## src/rtl/xiyiji_pkg.sv

```systemverilog
// Shared encodings and parameter defaults for the xiyiji front-panel controller.
package xiyiji_pkg;

    localparam int DEB_CYCLES_DEF  = 20;
    localparam int LONG_CYCLES_DEF = 200;

    typedef enum logic [1:0] {
        M0 = 2'd0,
        M1 = 2'd1,
        M2 = 2'd2,
        M3 = 2'd3
    } mode_t;

    typedef enum logic [1:0] {
        IDLE  = 2'd0,
        ARMED = 2'd1,
        RUN   = 2'd2,
        HALT  = 2'd3
    } panel_state_t;

    function automatic mode_t next_mode(input mode_t m);
        return mode_t'(2'(m + 2'd1));
    endfunction

endpackage

```

## src/rtl/xiyiji_key_debounce.sv

```systemverilog
// Key conditioner: 2-flop synchroniser, stability counter and press pulse on the
// debounced release-to-pressed (1->0) edge. Debounced level resets to released.
module key_debounce
    import xiyiji_pkg::*;
#(
    parameter int DEB_CYCLES = DEB_CYCLES_DEF
) (
    input  logic clk,
    input  logic rst,
    input  logic i_key_n,
    output logic o_level,
    output logic o_press
);

    localparam int CW = $clog2(DEB_CYCLES + 1);
    localparam logic [CW-1:0] C_LAST = CW'(DEB_CYCLES - 1);

    logic          r_sync1;
    logic          r_sync2;
    logic          r_level;
    logic          r_press;
    logic [CW-1:0] r_cnt;

    // r_cnt counts consecutive samples that disagree with the accepted level.
    always_ff @(posedge clk) begin
        if (rst) begin
            r_sync1 <= 1'b1;
            r_sync2 <= 1'b1;
            r_level <= 1'b1;
            r_press <= 1'b0;
            r_cnt   <= '0;
        end else begin
            r_sync1 <= i_key_n;
            r_sync2 <= r_sync1;
            r_press <= 1'b0;
            if (r_sync2 == r_level) begin
                r_cnt <= '0;
            end else if (r_cnt == C_LAST) begin
                r_level <= r_sync2;
                r_press <= ~r_sync2;
                r_cnt   <= '0;
            end else begin
                r_cnt <= r_cnt + 1'b1;
            end
        end
    end

    assign o_level = r_level;
    assign o_press = r_press;

endmodule

```

## src/rtl/xiyiji_panel.sv

```systemverilog
// Washer front panel: debounced keys drive a mode/start/emergency FSM.
// Optional long-press abort of a running program is enabled by LONG_PRESS_EN.
//
//   state | meaning
//   IDLE  | choose program with select; start arms if mode != M0
//   ARMED | start_req high, waiting for run_ack
//   RUN   | program running, waiting for done
//   HALT  | emergency latched; start with emergency released returns to IDLE
module xiyiji_panel
    import xiyiji_pkg::*;
#(
    parameter int DEB_CYCLES  = DEB_CYCLES_DEF,
    parameter int LONG_CYCLES = LONG_CYCLES_DEF
) (
    input  logic       clk,
    input  logic       rst,
    input  logic       key_select_n,
    input  logic       key_start_n,
    input  logic       key_emergency_n,
    input  logic       run_ack,
    input  logic       done,
    output logic [1:0] mode,
    output logic       start_req,
    output logic       emergency,
    output logic       abort,
    output logic [1:0] panel_state
);

    logic w_unused_sel_level;
    logic w_sel_press;
    logic w_start_level;
    logic w_start_press;
    logic w_emg_level;
    logic w_emg_press;
    logic w_long_fire;

    panel_state_t r_state;
    mode_t        r_mode;
    logic         r_start_req;
    logic         r_emergency;
    logic         r_abort;

    key_debounce #(.DEB_CYCLES(DEB_CYCLES)) u_deb_select (
        .clk     (clk),
        .rst     (rst),
        .i_key_n (key_select_n),
        .o_level (w_unused_sel_level),
        .o_press (w_sel_press)
    );

    key_debounce #(.DEB_CYCLES(DEB_CYCLES)) u_deb_start (
        .clk     (clk),
        .rst     (rst),
        .i_key_n (key_start_n),
        .o_level (w_start_level),
        .o_press (w_start_press)
    );

    key_debounce #(.DEB_CYCLES(DEB_CYCLES)) u_deb_emergency (
        .clk     (clk),
        .rst     (rst),
        .i_key_n (key_emergency_n),
        .o_level (w_emg_level),
        .o_press (w_emg_press)
    );

`ifdef LONG_PRESS_EN
    localparam int LW = $clog2(LONG_CYCLES + 1);

    logic [LW-1:0] r_long_cnt;
    logic          w_in_active;

    assign w_in_active = (r_state == ARMED) || (r_state == RUN);
    assign w_long_fire = !w_start_level && w_in_active && (r_long_cnt == LW'(LONG_CYCLES - 1));

    // Saturates at LONG_CYCLES and only clears on release, so one hold fires once.
    always_ff @(posedge clk) begin
        if (rst) begin
            r_long_cnt <= '0;
        end else if (w_start_level) begin
            r_long_cnt <= '0;
        end else if (w_in_active && (r_long_cnt != LW'(LONG_CYCLES))) begin
            r_long_cnt <= r_long_cnt + 1'b1;
        end
    end
`else
    logic w_unused_start_level;

    assign w_unused_start_level = w_start_level;
    assign w_long_fire          = 1'b0;
`endif

    always_ff @(posedge clk) begin
        if (rst) begin
            r_state     <= IDLE;
            r_mode      <= M0;
            r_start_req <= 1'b0;
            r_emergency <= 1'b0;
            r_abort     <= 1'b0;
        end else begin
            r_abort <= 1'b0;
            if (w_emg_press) begin
                r_state     <= HALT;
                r_emergency <= 1'b1;
                r_start_req <= 1'b0;
            end else if (w_long_fire) begin
                r_state     <= IDLE;
                r_mode      <= M0;
                r_start_req <= 1'b0;
                r_abort     <= 1'b1;
            end else begin
                case (r_state)
                    IDLE: begin
                        // A start press always masks a simultaneous select press.
                        if (w_start_press) begin
                            if (r_mode != M0) begin
                                r_state     <= ARMED;
                                r_start_req <= 1'b1;
                            end
                        end else if (w_sel_press) begin
                            r_mode <= next_mode(r_mode);
                        end
                    end
                    ARMED: begin
                        if (run_ack) begin
                            r_state     <= RUN;
                            r_start_req <= 1'b0;
                        end
                    end
                    RUN: begin
                        if (done) begin
                            r_state <= IDLE;
                            r_mode  <= M0;
                        end
                    end
                    HALT: begin
                        if (w_start_press && w_emg_level) begin
                            r_state     <= IDLE;
                            r_mode      <= M0;
                            r_emergency <= 1'b0;
                        end
                    end
                    default: r_state <= IDLE;
                endcase
            end
        end
    end

    assign mode        = r_mode;
    assign start_req   = r_start_req;
    assign emergency   = r_emergency;
    assign abort       = r_abort;
    assign panel_state = r_state;

endmodule

```

## config.mk

```make
export PLATFORM = asap7
export DESIGN_NAME = xiyiji_panel
export DESIGN_NICKNAME = d
export VERILOG_FILES = /design/src/rtl/xiyiji_pkg.sv /design/src/rtl/xiyiji_key_debounce.sv /design/src/rtl/xiyiji_panel.sv
export SDC_FILE = /design/constraint.sdc
export NUM_CORES = 1
export LEC_CHECK = 0
export BUFFER_PORTS_ARGS = -buffer_cell BUFx2_ASAP7_75t_R
export CAP_MARGIN = 20
export CORE_MARGIN = 2.5
export CORE_UTILIZATION = 30
export CORNER = TC
export DETAILED_ROUTE_END_ITERATION = 16
export SKIP_LAST_GASP = 1
export SLEW_MARGIN = 20
export SYNTH_ARGS = -nofsm -noshare
export SYNTH_HDL_FRONTEND = slang
export SYNTH_SLANG_ARGS = --single-unit
```

## constraint.sdc

```tcl
# times in ps, capacitances in fF
create_clock -name clk -period 230 [get_ports clk]
set_clock_uncertainty 5 [all_clocks]
set_input_delay 23 -clock clk [delete_from_list [all_inputs] [get_ports clk]]
set_output_delay 23 -clock clk [all_outputs]
set_load 5 [all_outputs]
```

==> After elaboration in Yosys (flattened, before gate mapping) <==
Index checks and enable logic that the tools add are counted.
{ "word_totals": {"regBits": 33, "input_bits": 7, "out_inout_bits": 7} }
{ "op_classes": {"addsub": 4, "eq_ne": 21, "mux": 17, "n_bitwise": 10, "reduce_logical": 21} }
{ "ops": {"columns": ["operator", "n"], "rows": [
  ["3-bit OR reduction", 6],
  ["2-bit 2-to-1 mux", 8],
  ["5-bit by 1-bit adder with 5-bit output (second input constant)", 3],
  ["5-bit == test (second input constant)", 3],
  ["3-bit by 2-bit inequality test with 1-bit output (second input constant)", 4],
  ["2-bit inequality test (second input constant)", 5],
  ["1-bit NOT", 10],
  ["2-bit case mux with 4 select lines", 1],
  ["2-bit AND reduction", 4],
  ["2-bit nonzero test", 4],
  ["1-bit 2-to-1 mux", 6],
  ["2-bit case mux with 3 select lines", 1],
  ["6-bit AND reduction", 1],
  ["5-bit AND reduction", 1],
  ["2-bit == test (second input constant)", 2],
  ["2-bit by 1-bit inequality test with 1-bit output (second input constant)", 2],
  ["4-bit AND reduction", 1],
  ["1-bit == test", 3],
  ["3-bit by 1-bit inequality test with 1-bit output (second input constant)", 1],
  ["3-bit nonzero test", 1],
  ["2-bit by 1-bit adder with 2-bit output (second input constant)", 1],
  ["2-bit by 1-bit == test with 1-bit output (second input constant)", 1],
  ["2-bit logical NOT", 1],
  ["1-bit case mux with 2 select lines", 1],
  ["2 further kinds", 2]
]} }

==> Logic depth before layout (Yosys ltp) <==
Gate-level depths: netlist (run 1).
{ "logic_depth": {"depth_word": 5, "depth_mapped": 5, "mapped_depth_nobuf": 4} }

==> Hierarchy <==
Synthesis (run 1) repeated with hierarchy kept, for this count alone.
{ "unflattened": {"cells_unflattened": 170, "area_unflattened_um2": 22.541} }
{ "modules_own_cells": {"columns": ["mod", "n_inst", "cells_per_inst", "area_per_inst_um2", "seq_area_each_um2"], "rows": [
  ["key_debounce", 3, 40, 5.468, 2.624],
  ["xiyiji_panel", 1, 50, 6.138, 1.750]
]} }

==> Worst setup path after synthesis (run 1) <==
Ideal clock, no wire load.
{ "synth_path": {"path_kind": "reg-to-reg", "from": "reg r_state[0], in the netlist panel_state[0]", "to": "reg r_state[0], in the netlist panel_state[0]", "arrival_ps": 180.3, "t_required_ps": 204.9, "path_slack_ps": 24.6, "path_stages_with_launch": 5, "path_buffers": 0, "path_cell_list": "DFFHQNx1 -> INVx2 -> OR3x1 -> OA211x2 -> NOR2x2"} }
{ "synth_via": {"elab_chain_cells": 3} }
{ "synth_lines": {"columns": ["element", "line", "source"], "rows": [
  ["start: declaration", "xiyiji_panel.sv:37", "panel_state_t r_state;"],
  ["start signal: assignment", "xiyiji_panel.sv:95", "r_state <= IDLE;"],
  ["start signal: assignment", "xiyiji_panel.sv:103", "r_state <= HALT;"],
  ["start signal: assignment", "xiyiji_panel.sv:107", "r_state <= IDLE;"],
  ["2-bit == test (tied with other cells)", "xiyiji_panel.sv:112", "case (r_state)"],
  ["3-bit by 2-bit inequality test with 1-bit output (no source line) (tied with other cells)", null, null],
  ["5-bit AND reduction (no source line) or 2-bit 2-to-1 mux (tied branches)", null, null]
]} }
Parallel ways exist; a longest one is shown, timed or not.
A chain may end at the register's enable or synchronous reset.

==> Final worst setup path (run 1) <==
{ "layout_path": {"from": "reg r_state[1], in the netlist panel_state[1]", "to": "out panel_state[1]"} }
{ "layout_rtl": {"columns": ["element", "line", "source"], "rows": [
  ["end: declaration", "xiyiji_panel.sv:26", "output logic [1:0] panel_state"]
]} }
No word-level cell between the ends.

==> impl_results.md, run 1 <==
* Maximum operating frequency at about 4800 MHz
* Post-detailed-route via-to-cell ratio at 5.12
* Crit path DAT at ~180 ps
* Number of clock sinks seen by CTS at 33
* Pwr dens at roughly 12000 nW/um^2
* Number of fill cells in the layout at around 300
* Ys flop type: DFFHQNx1_ASAP7_75t_R
* Slew of the pin with the lowest slew margin at 77.9 ps
* Clock Tree Buf Depth at 2
* Critical path required time at roughly 200 ps
* Top fanout value on the critical path at 7
* DR DRC count at 0
* Max-cap violation count at 0
* Final hold violations at 0
* Number of I/O port buffers at 12
* Row Count at 29
* Fraction of final layout cells with drive strength greater than 1 at 44.6%
* Synthesized netlist net count at between 150 and 200
* TritonCTS clock tree: done
* CTS Root Cell: BUFx2_ASAP7_75t_R
* Sequential element share of the synthesized area at between 40 and 50%
* Overall die area at approximately 180 um^2
* Min Tclk post-route at 210 ps
* Sort of element at the end of the critical path: output pin
* RSZ-0062 raised after global routing: no
* Total Power at around 0.00029 W
* RD Place Congestion at around 0.54
* Total gr overflow at 0
* Largest net degree at the start of global routing at 15
* Post-layout nets at about 180
* Clock latency at the later pin of the worst-skew pair at 50 ps
* Accumulated negative setup slack at 0 ps
* Half-perimeter wire length of the detailed placement result at 218 um
* Number of unique standard cell types used by synthesis at 30
* Number of I/O pins at 14
* Setup crit start kind: flip-flop
* Async set-reset flop share out of synthesis at 0%
* DRT iter0 DRCs at 10
* Run status: finished clean
* Number of pins exceeding their max-slew limit in the final report at 0
* Die boundary height at 13.3 um
* Cts repair resizes at 0
* PnR worst setup slack at between 20 and 25 ps
* Setup-violating endpoint count in the final report at 0
* First-pass iteration count of the detailed router at 2
* Share of Yosys cell area claimed by the top area cell type at between 40% and 50%
* Largest area contributor in the synthesized netlist: DFFHQNx1_ASAP7_75t_R
* DR WL/cell at approximately 1.2 um
* Final std cell area, no fill at about 24 um^2
* Die X at approximately 13 um
* TritonCTS Buffers at 5
* Total placed instance area at ~23 um^2
* Antenna violation net count after detailed routing at 0
* Largest cells by area after synthesis: DFFHQNx1_ASAP7_75t_R 47%, NAND2x1_ASAP7_75t_R 5.6%, XOR2x2_ASAP7_75t_R 5.5%, AND2x2_ASAP7_75t_R 4.7%, OR4x1_ASAP7_75t_R 3.5%
* Avg Synthesized Cell Area at around 0.14 um^2
* Mapped cell area at 20.5 um^2
* Core Region at between 60 and 70 um^2
* Number of cells produced by synthesis at 148
* Final wirelength at between 200 and 300 um
* Worst setup timing slack at the placement stage at roughly 25 ps
* Number of global-route vias before repair at approximately 1100
* GR Util All Layers at ~2.1%
* Relative slew slack at around three quarters
* Most instantiated library cell after synthesis: DFFHQNx1_ASAP7_75t_R
* Leakage power total at 22.5 nW
* Synth Warn # at 1
* Most numerous cell types in the synthesized netlist: 33 x DFFHQNx1_ASAP7_75t_R, 13 x NAND2x1_ASAP7_75t_R, 11 x AND2x2_ASAP7_75t_R, 11 x INVx1_ASAP7_75t_R
* Area delta synth->final at 18.8%
* Starting Density at about a third
* N_diodes at 0
* Final cycle utilization of the critical path at 91.1%
* Worst min path class: primary input to flip-flop
* Post-Route Hold Slack at 10.1 ps
* Largest voltage drop on the vdd net at ~0.0026 V
* Yosys reg bits at 33
* H-Tree Depth at 2
* Worst-path clk slew at slightly below 30 ps
* Crit Path Category: flip-flop to output pin
* Global-route wire length before repair at between 400 and 500 um
* Total via count in the routed design at around 1200
[state kept, by name, summed over array words and instances (netlist names), 2 cells and up]
signal / flops
u_deb_emergency.r_cnt: 5
u_deb_select.r_cnt: 5
mode: 2
panel_state: 2
u_deb_start.r_cnt: 5
[placed cells by master (no fill, tap or decap)]
cell type,synthesis,final
DFFHQNx1_ASAP7_75t_R,33,33
BUFx2_ASAP7_75t_R,2,25
NAND2x1_ASAP7_75t_R,13,13
INVx1_ASAP7_75t_R,11,11
AND2x2_ASAP7_75t_R,11,11
AND3x1_ASAP7_75t_R,8,8
OR2x2_ASAP7_75t_R,8,8
OR4x1_ASAP7_75t_R,7,7
XOR2x2_ASAP7_75t_R,7,7
BUFx3_ASAP7_75t_R,1,6
INVx2_ASAP7_75t_R,5,5
AO21x1_ASAP7_75t_R,5,5
OAI21x1_ASAP7_75t_R,4,4
AOI21x1_ASAP7_75t_R,4,4
NOR2x1_ASAP7_75t_R,4,4
OA21x2_ASAP7_75t_R,4,4
OR3x1_ASAP7_75t_R,3,3
AND4x1_ASAP7_75t_R,3,3
AND3x2_ASAP7_75t_R,2,2
NOR2x2_ASAP7_75t_R,2,2
XNOR2x2_ASAP7_75t_R,2,2
INVx4_ASAP7_75t_R,1,1
AO21x2_ASAP7_75t_R,1,1
OR3x2_ASAP7_75t_R,1,1
NAND2x2_ASAP7_75t_R,1,1
AO32x1_ASAP7_75t_R,1,1
AOI22x1_ASAP7_75t_R,1,1
OA211x2_ASAP7_75t_R,1,1
TIELOx1_ASAP7_75t_R,1,1
INVx3_ASAP7_75t_R,0,1
BUFx4f_ASAP7_75t_R,0,1
[area by class of cell]
cell class	instances	area, um^2	area share (%)
Timing Repair Buffer	25	1.91	7.85
Tap cell	58	1.69	6.95
Clock inverter	1	0.0729	0.300
Multi-Input combinational cell	93	9.58	39.4
Clock buffer	7	0.554	2.28
Tie cell	1	0.0437	0.180
Inverter	17	0.860	3.54
Sequential cell	33	9.62	39.5
[path summary, 6_finish.rpt]
path,endpoint,slack (ps),from,depth (start not counted)
worst max-delay path,panel_state[1],20,panel_state[1],2
worst min-delay path,panel_state[1],10,run_ack,3
worst max register to register,u_deb_select.r_cnt[4],24,u_deb_select.r_cnt[1],4
worst min register to register,u_deb_start.r_sync2,40,u_deb_start.r_sync1,1
[report_power, final]
part / internal (W) / switching [W]
registers: 0.000171 / 0.00000176
clock network: 0.0000361 / 0.0000560
logic: 0.0000102 / 0.00000956
[cells by family (layout without fill, tap and decap cells)]
group / count (synthesis) / count (layout) / share of synthesized area, %
flip-flops: 33 / 33 / 47.0
other: 1 / 1 / 0.214
buffers and inverters: 21 / 50 / 6.05
AO/OA/AOI/OAI: 21 / 21 / 11.0
AND/OR/NAND/NOR: 63 / 63 / 28.7
XOR/XNOR: 9 / 9 / 7.05
[per-stage QoR]
stage	instances	utilization (%)
2_1_floorplan	148	-
3_3_place_gp	220	36.1
3_5_place_dp	220	36.1
4_1_cts	234	37.7
5_1_grt	235	37.9
6_report	235	37.9
[per-layer routing]
metal,vias up,routed length [um],GRT usage [%],share of wire [%]
M7,-,0,0,0
M3,37,123,3.50,43
M6,0,0,0,0
M4,12,22,1.23,7.6
M1,535,-,-,-
M2,619,129,4.67,45
M5,0,13,0.976,4.5
[repair_timing]
item                                   CTS  global route
setup buffers                            0             0
endpoints found under the hold margin    7             1
hold buffers                             6             1
[worst max-delay path, cell delays in order, from the launching register on]
cell	delay, ps
DFFHQNx1_ASAP7_75t_R	87
INVx4_ASAP7_75t_R	14
BUFx2_ASAP7_75t_R	29
(Power assumes the default switching activity.)
==> run 2: changes to the inputs <==
--- a/config.mk
+++ b/config.mk
@@ -8,9 +8,10 @@
 export BUFFER_PORTS_ARGS = -buffer_cell BUFx2_ASAP7_75t_R
 export CAP_MARGIN = 20
 export CORE_MARGIN = 2.5
-export CORE_UTILIZATION = 30
+export CORE_UTILIZATION = 50
 export CORNER = TC
 export DETAILED_ROUTE_END_ITERATION = 16
+export PLACE_DENSITY = 0.71
 export SKIP_LAST_GASP = 1
 export SLEW_MARGIN = 20
 export SYNTH_ARGS = -nofsm -noshare
==> run 2 against run 1 <==
Combinational power down 8%. Non-clock buffer count down 1. Largest power group unchanged. Register-to-register slack worse by 4 ps. Largest cell class unchanged. Clock power up 27%. Worst setup slack worse by 0.22 ps. Cell count down 6.4%. Critical path depth unchanged. Count of clock-buffer cells in the layout up 1. Sequential cell count unchanged.
==> impl_results.md, run 2 (same netlist as run 1, synthesis figures left out) <==
* Hold Path End: panel_state[1]
* Max-cap violation count at 0
* Run status: finished clean
* Routed length on M2 at between 100 and 150 um
* R2R depth at 4
* Start point of the worst min-delay path: run_ack
* CTS Root Cell: BUFx2_ASAP7_75t_R
* Clock latency at the later pin of the worst-skew pair at around 50 ps
* Total via count in the routed design at 1248
* Relative slew slack at 76.2%
* Sort of element at the end of the critical path: output pin
* Die X at ~11 um
* DRT iter0 DRCs at 45
* DR WL/cell at roughly 1.4 um
* Pwr dens at between 10000 and 15000 nW/um^2
* Wire length on M3 at approximately 150 um
* Die boundary height at about 11 um
* TritonCTS clock tree: done
* Antenna violation net count after detailed routing at 0
* Leakage power total at about 23 nW
* Post-detailed-route via-to-cell ratio at roughly 5.7
* Final cycle utilization of the critical path at around nine tenths
* Final wirelength at about 300 um
* Destination of the worst register-to-register timing path: panel_state[0]
* Setup-violating endpoint count in the final report at 0
* Top flop regs: u_deb_emergency.r_cnt: 5 flops, u_deb_select.r_cnt: 5 flops, u_deb_start.r_cnt: 5 flops
* Detailed-routed wire length on M4 at 25 um
* Slew of the pin with the lowest slew margin at around 76 ps
* Top fanout value on the critical path at 7
* Number of global-route vias before repair at 1222
* H-Tree Depth at 2
* Post-layout nets at around 180
* Row Count at 22
* TritonCTS Buffers at 5
* Starting Density at between 50% and 60%
* Most common cell after layout, fill and taps aside: DFFHQNx1_ASAP7_75t_R
* Area delta synth->final at 17.4%
* Hold Path Cell Cnt at 3
* Area taken by multi-input logic gates at 9.58 um^2
* Number of clock sinks seen by CTS at 33
* Top library cells by usage in the layout, fill and taps aside: 33 x DFFHQNx1_ASAP7_75t_R, 25 x BUFx2_ASAP7_75t_R, 13 x NAND2x1_ASAP7_75t_R
* Global-route wire length before repair at approximately 510 um
* Largest net degree at the start of global routing at 15
* N_diodes at 0
* RR Startpoint: panel_state[1]
* Largest voltage drop on the vdd net at around 0.004 V
* Cts repair resizes at 0
* Critical path required time at 202 ps
* Final hold violations at 0
* RD Place Congestion at between 0.5 and 0.6
* Min Tclk post-route at 210 ps
* Number of pins exceeding their max-slew limit in the final report at 0
* Maximum operating frequency at between 4000 and 5000 MHz
* Register Area at around 9.6 um^2
* Crit path DAT at between 150 and 200 ps
* Total gr overflow at 0
* Clock Tree Buf Depth at 2
* Number of I/O port buffers at 12
* Worst min path class: primary input to flip-flop
* Number of fill cells in the layout at roughly 190
* Number of I/O pins at 14
* DR DRC count at 0
* Half-perimeter wire length of the detailed placement result at between 200 and 250 um
* Fraction of final layout cells with drive strength greater than 1 at between 40% and 50%
* Accumulated negative setup slack at 0 ps
* Setup crit start kind: flip-flop
* GR Util All Layers at slightly below 3%
* First-pass iteration count of the detailed router at 3
* Overall die area at around 130 um^2
* Flop-to-flop setup slack at between 20 and 25 ps
* RSZ-0062 raised after global routing: no
* Worst-path clk slew at 31 ps
* Crit Path Category: flip-flop to output pin
* Core Region at around 38 um^2
* Utilization after layout at between 60% and 70%
-- run 2: changes by cell type in the layout (fill, tap and decap cells not counted), sizes merged --
cell,before,now
INV,18,17
-- run 2: how the worst max path moves through the flow --
stage | cells after the start | from | to
finish | 2 | panel_state[1] | panel_state[1]
global route | 2 | panel_state[1] | panel_state[1]
CTS | 2 | panel_state[1] | panel_state[1]
detailed placement | 4 | panel_state[1] | panel_state[0]
global placement | 4 | u_deb_emergency.r_cnt[1] | u_deb_emergency.r_cnt[4]
floorplan | 4 | panel_state[0] | panel_state[0]
-- run 2: final cells by class --
type,instances,share of cell area (%)
sequential,33,40.0
inverter,17,3.58
tap,44,5.33
tie,1,0.182
clock buffer,8,3.52
multi-input combinational,93,39.8
timing repair buffer,24,7.58
-- run 2: per-stage QoR --
stage	total power, W	hold slack (ps)	setup WS (ps)	cells	instance area (um^2)
after floorplan	0.000194	28.1	24.6	148	20.5
after global placement	0.000197	41.0	27.0	205	22.7
after detailed placement	0.000198	41.4	22.6	205	22.7
after CTS	0.000310	0.101	18.2	217	23.8
after global routing	0.000317	5.31	12.4	220	24.1
final	0.000309	9.33	20.2	220	24.1
-- run 2: power by group --
group	switching (W)	leakage, nW	internal (W)
clock network	0.0000547	1.02	0.0000626
logic	0.00000887	14.5	0.00000927
registers	0.00000230	7.22	0.000172
total	0.0000659	22.7	0.000243
-- run 2: critical path: stages, from the launching register on --
cell,delay (ps)
DFFHQNx1_ASAP7_75t_R,87
INVx4_ASAP7_75t_R,14
BUFx2_ASAP7_75t_R,29
-- run 2: layer usage --
| metal | vias up | track usage [%] | part of all wire [%] |
|---|---|---|---|
| M1 | 533 | - | - |
| M2 | 668 | 5.65 | 39 |
| M3 | 35 | 5.66 | 49 |
| M4 | 12 | 1.88 | 8.2 |
| M5 | 0 | 1.07 | 3.0 |
| M6 | 0 | 0 | 0 |
| M7 | - | 0 | 0 |
-- run 2: timing repair --
| action | in CTS | in global routing |
|---|---|---|
| hold endpoints to repair | 8 | 3 |
| endpoints found under the setup margin | 0 | 0 |
| setup buffers | 0 | 0 |
| hold buffers | 4 | 3 |
==> run 3: changes to the inputs <==
--- a/config.mk
+++ b/config.mk
@@ -12,6 +12,7 @@
 export CORNER = TC
 export DETAILED_ROUTE_END_ITERATION = 16
 export PLACE_DENSITY = 0.71
+export REMOVE_ABC_BUFFERS = 1
 export SKIP_LAST_GASP = 1
 export SLEW_MARGIN = 20
 export SYNTH_ARGS = -nofsm -noshare
==> run 3 against run 2 <==
Final area fell by 0.91%. Routed wire length fell by 7.9%. Combinational power fell by 4%. Largest power group unchanged. Highest routed layer unchanged. Die area did not move. Clock power fell by 13%.
==> impl_results.md, run 3 (same netlist as run 1, synthesis figures left out) <==
* Run status: finished clean
* Overall die area at 130 um^2
* First-pass iteration count of the detailed router at 3
* RR Startpoint: u_deb_emergency.r_cnt[0]
* Number of global-route vias before repair at roughly 1200
* Start point of the worst min-delay path: run_ack
* Die X at roughly 11 um
* RD Place Congestion at 0.489
* Starting Density at about 55%
* Area taken by multi-input logic gates at ~9.6 um^2
* Largest voltage drop on the vdd net at 0.00407 V
* RSZ-0062 raised after global routing: no
* Maximum operating frequency at 4740 MHz
* Worst setup path startpoint: u_deb_emergency.r_cnt[0]
* Destination of the worst register-to-register timing path: u_deb_emergency.r_cnt[4]
* DR DRC count at 0
* Total via count in the routed design at 1203
* Min Tclk post-route at 211 ps
* Crit Path Category: flip-flop to flip-flop
* Sort of element at the end of the critical path: flip-flop
* N_diodes at 0
* Number of pins exceeding their max-slew limit in the final report at 0
* Half-perimeter wire length of the detailed placement result at around 220 um
* Clock latency at the later pin of the worst-skew pair at between 50 and 60 ps
* Die boundary height at ~11 um
* Relative slew slack at between 80% and 90%
* TritonCTS clock tree: done
* Worst min path class: primary input to flip-flop
* Top fanout value on the critical path at 5
* Register Area at approximately 9.6 um^2
* H-Tree Depth at 2
* Cts repair resizes at 0
* Number of fill cells in the layout at approximately 190
* Final wirelength at about 280 um
* Setup crit start kind: flip-flop
* Worst-path clk slew at 33 ps
* Utilization after layout at 63.5%
* Clock Tree Buf Depth at 2
* Total gr overflow at 0
* Setup-violating endpoint count in the final report at 0
* Top flop regs: u_deb_emergency.r_cnt: 5 flops, u_deb_select.r_cnt: 5 flops, u_deb_start.r_cnt: 5 flops
* Slew of the pin with the lowest slew margin at ~57 ps
* Critical path required time at ~270 ps
* Antenna violation net count after detailed routing at 0
* DR WL/cell at ~1.3 um
* Accumulated negative setup slack at 0 ps
* Crit path DAT at around 250 ps
* Number of I/O port buffers at 12
* Fraction of final layout cells with drive strength greater than 1 at between 40% and 50%
* Number of I/O pins at 14
* Leakage power total at ~22 nW
* Post-detailed-route via-to-cell ratio at approximately 5.5
* Max-cap violation count at 0
* Final hold violations at 0
* Final cycle utilization of the critical path at roughly 92%
* Hold Path Cell Cnt at 3
* Hold bufs inserted after CTS at 6
* Postcts setup bufs at 0
* Hold Path End: panel_state[1]
* DRT iter0 DRCs at 7
* TritonCTS Buffers at 5
* R2R depth at 4
* Row Count at 22
* Post-layout nets at between 150 and 200
* Core Region at between 30 and 40 um^2
* Most common cell after layout, fill and taps aside: DFFHQNx1_ASAP7_75t_R
* Number of clock sinks seen by CTS at 33
* Top library cells by usage in the layout, fill and taps aside: 33 x DFFHQNx1_ASAP7_75t_R, 24 x BUFx2_ASAP7_75t_R, 13 x NAND2x1_ASAP7_75t_R
* Area delta synth->final at 16.4%
* Flop-to-flop setup slack at 19 ps
* Pwr dens at 12300 nW/um^2
* GR Util All Layers at under 10%
* Global-route wire length before repair at between 400 and 500 um
* Largest net degree at the start of global routing at 15
* CTS Root Cell: BUFx2_ASAP7_75t_R
-- run 3: cell types whose count changed in the layout (fill, tap and decap cells not counted) --
cell / delta
INVx3_ASAP7_75t_R: +2
BUFx10_ASAP7_75t_R: -1
BUFx2_ASAP7_75t_R: -1
BUFx3_ASAP7_75t_R: -1
-- run 3: worst max-delay path, stage by stage (launching register included) --
cell and delay, ps:
DFFHQNx1_ASAP7_75t_R 72, OR3x1_ASAP7_75t_R 43, OR2x2_ASAP7_75t_R 29, XOR2x2_ASAP7_75t_R 33, AND2x2_ASAP7_75t_R 19
-- run 3: area by class of cell --
type                    instances  share of cell area [%]
clock inverters                 2                   0.612
flip-flops and latches         33                    40.4
multi-input cells              93                    40.2
well taps                      44                    5.38
clock buffers                   6                    2.39
inverters                      17                    3.61
tie cells                       1                   0.183
repair buffers                 23                    7.28
-- run 3: power breakdown --
group	total [W]	internal (W)	switching [W]	leakage, nW
Clock	0.000102	0.0000438	0.0000586	0.801
Combinational	0.0000174	0.00000894	0.00000849	14.3
Sequential	0.000174	0.000171	0.00000254	7.22
Total	0.000294	0.000224	0.0000697	22.3
-- run 3: metrics by stage --
| stage | cells | hold slack, ps | power, W | instance area (um^2) | setup WS (ps) |
|---|---|---|---|---|---|
| 6_report | 219 | 6.18 | 0.000294 | 23.8 | 19.0 |
| 5_1_grt | 219 | 0.673 | 0.000304 | 23.8 | 13.3 |
| 4_1_cts | 218 | 0.0277 | 0.000296 | 23.8 | 19.1 |
| 3_5_place_dp | 204 | 41.3 | 0.000197 | 22.6 | 21.0 |
| 3_3_place_gp | 204 | 41.2 | 0.000197 | 22.6 | 26.1 |
| 2_1_floorplan | 144 | 12.7 | 0.000191 | 20.1 | 20.5 |
-- run 3: worst max path at each step --
stage	to	slack [ps]	cells past startpoint
after floorplan	panel_state[0]	21	4
after global placement	u_deb_emergency.r_cnt[4]	26	4
after detailed placement	u_deb_select.r_cnt[4]	21	4
after CTS	u_deb_emergency.r_cnt[4]	19	4
after global routing	u_deb_select.r_cnt[4]	13	4
final	u_deb_emergency.r_cnt[4]	19	4
-- run 3: routing by layer --
metal / GRT usage, % / up-vias / wire (um)
M1: - / 531 / -
M2: 5.89 / 630 / 125
M3: 4.98 / 34 / 119
M4: 1.76 / 8 / 27
M5: 1.28 / 0 / 7
M6: 0 / 0 / 0
M7: 0 / - / 0
